`src/rtl/aes_pkg.sv`:
```
// AES stream packer shared types and constants.
// Block geometry, packer state enum, pad byte helper.
package aes_pkg;

  localparam int AES_BLOCK_BYTES = 16;
  localparam int AES_BLOCK_BITS  = 128;

  typedef enum logic [1:0] {
    ST_FILL,
    ST_PAD,
    ST_ISSUE,
    ST_WAIT
  } pk_state_e;

  // n data bytes held; PKCS#7 pads with 16-n, else zero
  function automatic logic [7:0] pad_byte(
    input logic [3:0] n,
    input logic       pkcs
  );
    logic [4:0] v;
    v = 5'd16 - {1'b0, n};
    pad_byte = pkcs ? {3'b000, v} : 8'h00;
  endfunction

endpackage

```
`src/rtl/aes_stream_packer.sv`:
```
// Byte stream to 128-bit block packer for aes_combined.
// Define AES_PAD_EN for PKCS#7 padding; default pads with zeros.
module aes_stream_packer
  import aes_pkg::*;
#(
  parameter bit WAIT_DONE = 1'b1
) (
  input  logic                      clk,
  input  logic                      rst_n,
  input  logic [7:0]                in_byte,
  input  logic                      inclk,
  input  logic                      in_last,
  output logic                      in_ready,
  input  logic                      aes_done,
  output logic [AES_BLOCK_BITS-1:0] out,
  output logic                      outclk,
  output logic                      out_last,
  output logic                      busy
);

`ifdef AES_PAD_EN
  localparam logic PKCS = 1'b1;
`else
  localparam logic PKCS = 1'b0;
`endif

  pk_state_e                 state_q;
  pk_state_e                 state_d;
  logic [3:0]                cnt_q;
  logic [AES_BLOCK_BITS-1:0] buf_q;
  logic [AES_BLOCK_BITS-1:0] out_q;
  logic                      last_q;
  logic                      pend_q;
  logic                      accept;
  logic [AES_BLOCK_BITS-1:0] fill_blk;
  logic [AES_BLOCK_BITS-1:0] pad_blk;
  logic [7:0]                pad_v;

  assign in_ready = rst_n && (state_q == ST_FILL);
  assign accept   = inclk && in_ready;
  assign outclk   = (state_q == ST_ISSUE);
  assign out      = out_q;
  assign out_last = last_q;
  assign busy     = !((state_q == ST_FILL) && (cnt_q == 4'd0));
  assign pad_v    = pad_byte(cnt_q, PKCS);

  // Candidate blocks: buffer with new byte, buffer with padding
  always_comb begin
    fill_blk = buf_q;
    pad_blk  = buf_q;
    for (int i = 0; i < AES_BLOCK_BYTES; i++) begin
      if (accept && (cnt_q == 4'(i)))
        fill_blk[AES_BLOCK_BITS-1-8*i -: 8] = in_byte;
      if (4'(i) >= cnt_q)
        pad_blk[AES_BLOCK_BITS-1-8*i -: 8] = pad_v;
    end
  end

  // Next-state decode
  always_comb begin
    state_d = state_q;
    unique case (state_q)
      ST_FILL: begin
        if (accept) begin
          if (cnt_q == 4'd15)
            state_d = ST_ISSUE;
          else if (in_last)
            state_d = ST_PAD;
        end
      end
      ST_PAD: state_d = ST_ISSUE;
      ST_ISSUE: begin
        if (WAIT_DONE)
          state_d = ST_WAIT;
        else if (pend_q)
          state_d = ST_PAD;
        else
          state_d = ST_FILL;
      end
      ST_WAIT: begin
        if (aes_done)
          state_d = pend_q ? ST_PAD : ST_FILL;
      end
      default: state_d = ST_FILL;
    endcase
  end

  // State register
  always_ff @(posedge clk) begin
    if (!rst_n)
      state_q <= ST_FILL;
    else
      state_q <= state_d;
  end

  // Byte buffer, count and issued block registers
  always_ff @(posedge clk) begin
    if (!rst_n) begin
      cnt_q  <= '0;
      buf_q  <= '0;
      out_q  <= '0;
      last_q <= 1'b0;
      pend_q <= 1'b0;
    end else begin
      unique case (state_q)
        ST_FILL: begin
          if (accept) begin
            buf_q <= fill_blk;
            cnt_q <= cnt_q + 4'd1;
            if (cnt_q == 4'd15) begin
              out_q  <= fill_blk;
              last_q <= in_last && !PKCS;
              pend_q <= in_last && PKCS;
            end
          end
        end
        ST_PAD: begin
          out_q  <= pad_blk;
          last_q <= 1'b1;
          pend_q <= 1'b0;
        end
        ST_ISSUE: cnt_q <= '0;
        default: ;
      endcase
    end
  end

endmodule

```
`config.mk`:
```
export PLATFORM = asap7
export DESIGN_NAME = aes_stream_packer
export DESIGN_NICKNAME = d
export VERILOG_FILES = /design/src/rtl/aes_pkg.sv /design/src/rtl/aes_stream_packer.sv
export SDC_FILE = /design/constraint.sdc
export NUM_CORES = 1
export LEC_CHECK = 0
export BUFFER_PORTS_ARGS = -buffer_cell BUFx2_ASAP7_75t_R
export CORE_UTILIZATION = 58
export CORNER = TC
export CTS_BUF_LIST = BUFx8_ASAP7_75t_R BUFx16f_ASAP7_75t_R
export DETAILED_ROUTE_END_ITERATION = 8
export PLACE_DENSITY = 0.89
export SKIP_LAST_GASP = 1
export SLEW_MARGIN = 20
export SYNTH_ARGS = -nofsm -noshare
export SYNTH_HDL_FRONTEND = slang
export SYNTH_SLANG_ARGS = --single-unit
```
`constraint.sdc`:
```
# times in ps, capacitances in fF
create_clock -name clk -period 370 [get_ports clk]
set_input_delay 37 -clock clk [delete_from_list [all_inputs] [get_ports clk]]
set_output_delay 37 -clock clk [all_outputs]
set_load 5 [all_outputs]
```
==> impl_metrics.env, run 1 <==
export IMPL_path_class="register to register"
export IMPL_finClkSkew_ps=4.92
export IMPL_cts_setup_buffers=0
export IMPL_peakVddDrop_uv=3050
export IMPL_rows=64
export IMPL_yosysUniqueCellTypes=34
export IMPL_hpwl_um=2370
export IMPL_fp_dieH_um=19.5
export IMPL_crit_fanout=17
export IMPL_syn_num_nets=1414
export IMPL_rrSetupSlack_ps=19
export IMPL_drtIter0Drc=454
export IMPL_fmax_mhz=2850
export IMPL_syn_to_final_growth_pct=7.49
export IMPL_synth_seq_cells=255
export IMPL_ys_flop_type="DFFHQNx1"
export IMPL_cts_sinks=255
export IMPL_crit_buf_inv=1
export IMPL_maxCapViolCount=0
export IMPL_grt_max_degree=140
export IMPL_cpMaxStageDelayCell="DFFHQNx1"
export IMPL_grt_pass1_vias=11500
export IMPL_portBuffers=144
export IMPL_final_common_cell="DFFHQNx1"
export IMPL_gp_congestion=0.554
export IMPL_cts_buffers_inserted=29
export IMPL_io_pins=145
export IMPL_fin_tns_setup_ps=0
export IMPL_relSlewSlack_pct=36.3
export IMPL_drv_slew=0
export IMPL_drive_gt1_share_pct=39.4
export IMPL_cts_clk_slew_worst_paths_ps=15
export IMPL_detail_route_wl_per_cell_um=2.26
export IMPL_period_share_pct=94.8
export IMPL_placed_cells=1573
export IMPL_nNetsFinal=1491
export IMPL_dieArea_sq_um=382
export IMPL_avgSynthCellArea_sq_um=0.127
export IMPL_antennaDiodeCount=0
export IMPL_yosys_warnings=1
export IMPL_min_path_type="input port to register"
export IMPL_die_w_um=19.5
export IMPL_grt_overflow=0
export IMPL_synth_async_reset_ratio_pct=0
export IMPL_synth_seq_area_share_pct=41.6
export IMPL_synth_area_sq_um=179
export IMPL_critPathLaunchType="register"
export IMPL_hold_viol_final=0
export IMPL_cts_root_buf="BUFx8"
export IMPL_crit_family="simple AND/OR/NAND/NOR gates"
export IMPL_track_usage_pct=11.3
export IMPL_crit_path_end_kind="register"
export IMPL_clkLatencyLatePin_ps=84
export IMPL_worstPathCellList="BUFx3, AND2x2, AND3x1, NAND2x1, AO221x1, OA21x2"
export IMPL_fin_crit_ps=351
export IMPL_grt_pass1_wl_um=5790
export IMPL_htree_levels=1
export IMPL_m2_length_um=1310
export IMPL_num_vias=12800
export IMPL_p_leak_nw=197
export IMPL_ant_nets=0
export IMPL_cp_arrival_ps=421
export IMPL_cts_tree="done"
export IMPL_layoutNonFillerInstCount=1625
export IMPL_setup_violations=0
export IMPL_drtPass1Iterations=4
export IMPL_status="finished clean"
export IMPL_coreArea_sq_um=302
export IMPL_synthCells=1401
export IMPL_total_power_mw=1.70
export IMPL_worst_ep_required_time_ps=441
export IMPL_power_density_nw_per_um2=8870
export IMPL_drc=0
export IMPL_rsz0062_at_grt="false"
export IMPL_wl_m4_um=518
export IMPL_drt_total_wl_um=3680
export IMPL_wl_m3_um=1750
export IMPL_start_util_pct=59.1
export IMPL_cpPeakStageDelay_ps=75
export IMPL_worst_pin_slew_ps=204
export IMPL_drt_vias_per_instance=7.87
export IMPL_cts_buffer_depth=3
export IMPL_mostFrequentLayoutCells="DFFHQNx1 (255), INVx1 (213), BUFx2 (145)"
[cell usage after synthesis (24+ instances only)]
library cell	number	area [sq um]
OAI21x1	25	2.92
AND2x2	106	9.27
OA211x2	97	11.3
OA21x2	141	14.4
AND3x1	29	2.54
INVx1	204	8.92
NOR2x1	55	4.81
AO21x1	100	8.75
DFFHQNx1	255	74.4
NAND2x1	58	5.07
AO221x1	31	4.52
OAI22x1	32	4.67
BUFx2	91	6.63
BUFx3	24	2.10
[power by group]
group	switching [mW]	total [mW]	internal, mW	leakage [nW]
Clock	0.280	0.631	0.352	9.46
Sequential	0.00968	0.864	0.854	56.1
Combinational	0.130	0.208	0.0773	132
Total	0.420	1.70	1.28	197
[metal layers]
layer | GRT usage, % | vias up | part of all wire, %
M1 | - | 4919 | -
M2 | 28.1 | 6767 | 36
M3 | 22.4 | 984 | 48
M4 | 2.77 | 114 | 14
M5 | 1.76 | 2 | 2.5
M6 | 0 | 0 | 0.027
M7 | 0 | - | 0
[through the flow]
step           cell area (sq um)  setup WS [ps]  util [%]  hold slack (ps)
2_1_floorplan                179           73.8         -             56.4
3_3_place_gp                 185           33.3      61.0             58.3
3_5_place_dp                 185           27.4      61.0             60.0
4_1_cts                      192           8.78      63.5             1.69
5_1_grt                      192           8.57      63.5             1.89
6_report                     192           19.2      63.5             1.97
[registers in the layout (all words and copies together), names as in the netlist]
signal and count:
out 128, buf_q 120, cnt_q 4, state_q 2, out_last 1
[tightest hold or removal path: stages]
cell and delay [ps]:
BUFx2 22, INVx1 12, OR4x1 18, AOI21x1 9
[cell families (layout without fill, tap and decap cells)]
kind of cell | after synthesis | after routing | share of synthesized area [%]
flops | 255 | 255 | 41.6
simple gates | 325 | 325 | 16.8
buf+inv | 339 | 435 | 11.6
compound gates | 482 | 482 | 30.0
[final cells by class]
class                      instances  area [sq um]
fill                            1527           110
multi-input combinational        807          83.6
sequential                       255          74.4
timing repair buffer             181          14.1
inverter                         204          8.94
clock buffer                      38          6.65
tap                              128          3.73
clock inverter                    12         0.569
[final timing paths]
path | start | to | depth (start not counted)
max reg2reg | state_q[0] | out[47] | 6
min reg2reg | out[85] | out[85] | 1
max | state_q[0] | out[47] | 6
min | inclk | cnt_q[1] | 4
[what timing repair did]
item                       CTS  global route
hold buffers                 2             0
setup endpoints to repair    0             1
hold endpoints to repair     4             0
gates resized for setup      0             1
No activity file was read; power rests on OpenSTA's default activity.
==> run 2, diff against run 1 <==
--- a/config.mk
+++ b/config.mk
@@ -5,12 +5,12 @@
 export SDC_FILE = /design/constraint.sdc
 export NUM_CORES = 1
 export LEC_CHECK = 0
-export BUFFER_PORTS_ARGS = -buffer_cell BUFx2_ASAP7_75t_R
 export CORE_UTILIZATION = 58
 export CORNER = TC
 export CTS_BUF_LIST = BUFx8_ASAP7_75t_R BUFx16f_ASAP7_75t_R
 export DETAILED_ROUTE_END_ITERATION = 8
-export PLACE_DENSITY = 0.89
+export DONT_BUFFER_PORTS = 1
+export PLACE_DENSITY = 0.85
 export SKIP_LAST_GASP = 1
 export SLEW_MARGIN = 20
 export SYNTH_ARGS = -nofsm -noshare
==> constraint.sdc (replaced) <==
# times in ps, capacitances in fF
create_clock -name clk -period 360 [get_ports clk]
set_input_delay 36 -clock clk [delete_from_list [all_inputs] [get_ports clk]]
set_output_delay 36 -clock clk [all_outputs]
set_load 5 [all_outputs]
==> run 2 against run 1 <==
Worst setup slack worse by 4.4 ps. Die area unchanged. Cell count down 7.1%. Clock skew up 0.89 ps. Power up 3.9%. Global-route usage up 0.41 points. Sequential share of layout area up 1.6 points. Largest cell class unchanged. Highest routed layer is now M5.
==> impl_metrics.env, run 2 (same netlist as run 1, synthesis figures left out) <==
export IMPL_status="finished clean"
export IMPL_track_usage_pct=11.7
export IMPL_cts_buffer_depth=3
export IMPL_peakVddDrop_uv=2670
export IMPL_dieArea_sq_um=382
export IMPL_mostFrequentLayoutCells="DFFHQNx1 (255), INVx1 (213), OA21x2 (141)"
export IMPL_num_vias=12400
export IMPL_path_class="register to register"
export IMPL_p_int_mw=1.33
export IMPL_swShare_pct=24.6
export IMPL_drtIter0Drc=490
export IMPL_grt_pass1_vias=10800
export IMPL_worst_pin_slew_ps=163
export IMPL_drtPass1Iterations=4
export IMPL_relSlewSlack_pct=49.1
export IMPL_cts_setup_buffers=0
export IMPL_worst_ep_required_time_ps=430
export IMPL_power_frac_clock_pct=38.7
export IMPL_place_area_sq_um=174
export IMPL_syn_to_final_growth_pct=3.15
export IMPL_p_switching_uw=435
export IMPL_pwr_share_seq_pct=50.2
export IMPL_drt_total_wl_um=3790
export IMPL_cp_arrival_ps=415
export IMPL_drive_gt1_share_pct=34.3
export IMPL_total_power_mw=1.77
export IMPL_grt_pass1_wl_um=5840
export IMPL_maxCapViolCount=0
export IMPL_fp_dieH_um=19.5
export IMPL_gp_congestion=0.551
export IMPL_final_common_cell="DFFHQNx1"
export IMPL_rows=64
export IMPL_htree_levels=1
export IMPL_fin_crit_ps=345
export IMPL_crit_fanout=45
export IMPL_grt_overflow=0
export IMPL_antennaDiodeCount=0
export IMPL_ant_nets=0
export IMPL_fmax_mhz=2900
export IMPL_clkLatencyLatePin_ps=84
export IMPL_coreArea_sq_um=302
export IMPL_whs_ps=2.90
export IMPL_hpwl_um=2240
export IMPL_cts_buffers_inserted=30
export IMPL_cts_root_buf="BUFx8"
export IMPL_final_cell_area_sq_um=184
export IMPL_start_util_pct=59.1
export IMPL_nNetsFinal=1372
export IMPL_portBuffers=0
export IMPL_setup_violations=0
export IMPL_drc=0
export IMPL_min_path_type="input port to register"
export IMPL_finClkSkew_ps=5.81
export IMPL_cts_clk_slew_worst_paths_ps=16
export IMPL_drv_slew=0
export IMPL_final_core_utilization_pct=60.9
export IMPL_p_comb_share_pct=11.1
export IMPL_cts_tree="done"
export IMPL_period_share_pct=95.9
export IMPL_hold_viol_final=0
export IMPL_critPathLaunchType="register"
export IMPL_grt_max_degree=146
export IMPL_p_leak_nw=184
export IMPL_cts_sinks=255
export IMPL_power_density_nw_per_um2=9610
export IMPL_drt_vias_per_instance=8.21
export IMPL_fin_tns_setup_ps=0
export IMPL_rsz0062_at_grt="false"
export IMPL_detail_route_wl_per_cell_um=2.51
export IMPL_io_pins=145
export IMPL_largest_reg_flops=128
export IMPL_die_w_um=19.5
export IMPL_crit_path_end_kind="register"
run 2: final timing paths:
check                  start  cells after the start  slack [ps]  endpoint
setup / recovery  state_q[1]                      5          15   out[56]
hold / removal         inclk                      4           3  cnt_q[1]
hold reg to reg      out[69]                      1          64   out[69]
setup reg to reg  state_q[1]                      5          15   out[56]
run 2: per-stage QoR:
| step | setup WS, ps | instances |
|---|---|---|
| 2_1_floorplan | 63.8 | 1401 |
| 3_3_place_gp | 19.8 | 1428 |
| 3_5_place_dp | 12.7 | 1428 |
| 4_1_cts | 12.6 | 1503 |
| 5_1_grt | 3.68 | 1509 |
| 6_report | 14.9 | 1509 |
run 2: area by class of cell:
cell class	count	area [sq um]
fill	1474	118
tap	128	3.73
clock buffer	41	7.17
clock inverter	13	0.642
timing repair buffer	61	5.72
multi-input combinational	807	83.6
sequential	255	74.4
inverter	204	8.92
run 2: power groups by stage:
stage	Clock [mW]	Combinational [mW]	Sequential, mW
floorplan	0	0.180	0.913
detailed placement	0	0.168	0.915
CTS	0.689	0.194	0.888
finish	0.685	0.197	0.888
global placement	0	0.167	0.915
global route	0.716	0.205	0.887
run 2: routing by layer:
metal	wire length, um	GRT usage (%)	vias up	share of wire, %
M3	1770	22.4	930	47
M1	-	-	4684	-
M2	1360	28.6	6651	36
M5	114	2.32	0	3.0
M7	0	0	-	0
M4	544	4.02	122	14
M6	0	0	0	0
run 2: repair_timing:
action	CTS	global route
endpoints found under the hold margin	236	4
setup endpoints to repair	0	1
hold buffers	21	4
run 2: critical path, stage by stage (launching register included):
cell,delay [ps]
DFFHQNx1,76
AND4x1,64
AO32x2,60
BUFx6f,40
OA21x2,40
OA21x2,22
==> run 3, diff against run 2 <==
--- a/config.mk
+++ b/config.mk
@@ -5,9 +5,10 @@
 export SDC_FILE = /design/constraint.sdc
 export NUM_CORES = 1
 export LEC_CHECK = 0
+export CORE_ASPECT_RATIO = 0.7
 export CORE_UTILIZATION = 58
 export CORNER = TC
-export CTS_BUF_LIST = BUFx8_ASAP7_75t_R BUFx16f_ASAP7_75t_R
+export CTS_BUF_LIST = BUFx8_ASAP7_75t_R
 export DETAILED_ROUTE_END_ITERATION = 8
 export DONT_BUFFER_PORTS = 1
 export PLACE_DENSITY = 0.85
==> run 3 against run 2 <==
Critical path depth shrank 1. First-iteration DRC count shrank 9.6%. Sequential power is essentially flat. Utilization shrank 0.55 points. Global-route usage grew 0.39 points. Power grew 1.3%. Non-clock buffer count shrank 2. Clock power grew 3.2%. Clock-buffer cell count grew 1. Cell count shrank 1.5%. Largest cell class unchanged.
==> impl_metrics.env, run 3 (same netlist as run 1, synthesis figures left out) <==
export IMPL_drtPass1Iterations=4
export IMPL_coreArea_sq_um=305
export IMPL_track_usage_pct=12.1
export IMPL_fin_tns_setup_ps=0
export IMPL_grt_pass1_vias=10700
export IMPL_cts_tree="done"
export IMPL_dieArea_sq_um=383
export IMPL_crit_family="simple AND/OR/NAND/NOR gates"
export IMPL_grt_max_degree=212
export IMPL_fin_crit_ps=342
export IMPL_min_path_type="input port to register"
export IMPL_power_density_nw_per_um2=9750
export IMPL_drv_slew=0
export IMPL_mostFrequentLayoutCells="DFFHQNx1 (254), INVx1 (206), OA21x2 (141)"
export IMPL_p_leak_nw=185
export IMPL_cp_arrival_ps=306
export IMPL_drtIter0Drc=443
export IMPL_cts_buffers_inserted=29
export IMPL_worst_ep_required_time_ps=324
export IMPL_cts_clk_slew_worst_paths_ps=17
export IMPL_status="finished clean"
export IMPL_antennaDiodeCount=0
export IMPL_crit_path_end_kind="output pin"
export IMPL_nNetsFinal=1369
export IMPL_worstPathCellList="BUFx3, AND4x1, AND3x1, INVx1"
export IMPL_hpwl_um=2320
export IMPL_grt_overflow=0
export IMPL_relSlewSlack_pct=23.1
export IMPL_worst_pin_slew_ps=246
export IMPL_crit_buf_inv=2
export IMPL_hold_viol_final=0
export IMPL_syn_to_final_growth_pct=3.01
export IMPL_path_class="register to output pin"
export IMPL_final_core_utilization_pct=60.4
export IMPL_setup_violations=0
export IMPL_ant_nets=0
export IMPL_io_pins=145
export IMPL_gp_congestion=0.545
export IMPL_detail_route_wl_per_cell_um=2.67
export IMPL_period_share_pct=95.1
export IMPL_num_vias=12600
export IMPL_cts_root_buf="BUFx8"
export IMPL_fmax_mhz=2920
export IMPL_cts_setup_buffers=0
export IMPL_fp_dieH_um=16.7
export IMPL_largest_reg_flops=128
export IMPL_drt_vias_per_instance=8.45
export IMPL_maxCapViolCount=0
export IMPL_final_common_cell="DFFHQNx1"
export IMPL_cpMaxStageDelayCell="DFFHQNx2"
export IMPL_cts_buffer_depth=3
export IMPL_peakVddDrop_uv=4630
export IMPL_die_w_um=23.0
export IMPL_layoutNonFillerInstCount=1486
export IMPL_finClkSkew_ps=5.31
export IMPL_drt_total_wl_um=3970
export IMPL_rsz0062_at_grt="false"
export IMPL_drive_gt1_share_pct=34.7
export IMPL_placed_cells=1409
export IMPL_critPathLaunchType="register"
export IMPL_rows=54
export IMPL_crit_fanout=9
export IMPL_cpPeakStageDelay_ps=76
export IMPL_total_power_mw=1.79
export IMPL_grt_pass1_wl_um=6000
export IMPL_clkLatencyLatePin_ps=85
export IMPL_cts_sinks=255
export IMPL_portBuffers=0
export IMPL_start_util_pct=58.6
export IMPL_drc=0
export IMPL_htree_levels=1
run 3: cell types whose count changed in the layout (fill, tap and decap cells not counted), sizes merged:
cell  delta
BUF      -1
INV      -2
run 3: path summary, 6_finish.rpt:
check                           startpoint  depth (start not counted)       end  slack [ps]
worst min register to register     out[85]                          1   out[85]          59
worst max-delay path              cnt_q[1]                          4      busy          18
worst min-delay path            in_byte[4]                          3  out[116]           4
worst max register to register    cnt_q[1]                          5   out[43]          22
run 3: per-layer routing:
layer | track usage [%] | part of all wire (%) | wire length, um
M2 | 31.0 | 38 | 1510
M3 | 21.8 | 43 | 1720
M4 | 4.86 | 16 | 623
M5 | 1.82 | 2.7 | 109
M6 | 0 | 0 | 0
M7 | 0 | 0.050 | 2
run 3: where the power goes:
part	internal [mW]	total, mW	switching (mW)	leakage, nW
Clock	0.400	0.707	0.307	10.6
Sequential	0.877	0.886	0.00972	56.1
Combinational	0.0675	0.200	0.132	118
Total	1.34	1.79	0.449	185
run 3: final cells by class:
type                            count  area (sq um)
Fill cell                        1482           121
Tap cell                          108          3.15
Clock buffer                       42          7.35
Sequential cell                   255          74.4
Multi-Input combinational cell    807          83.6
Timing Repair Buffer               59          5.92
Clock inverter                     11         0.642
Inverter                          204          8.92
run 3: worst reg2reg max path: stages (launching register included):
cell and delay [ps]:
DFFHQNx2 80, INVx1 61, AND3x1 63, NAND2x1 55, AO221x1 48, OA21x2 24
run 3: metrics by stage:
| stage | hold WS (ps) | instance area (sq um) | setup slack (ps) |
|---|---|---|---|
| after detailed placement | 56.7 | 174 | 17.1 |
| after global routing | 1.01 | 184 | 8.50 |
| final | 3.79 | 184 | 17.8 |
| after floorplan | 56.4 | 179 | 63.8 |
| after global placement | 57.5 | 174 | 29.4 |
| after CTS | 0.358 | 183 | 7.03 |
run 3: repair_timing:
| action | 4_1_cts | 5_1_grt |
|---|---|---|
| hold buffers | 17 | 6 |
| endpoints found under the hold margin | 255 | 6 |
| setup endpoints to repair | 0 | 6 |
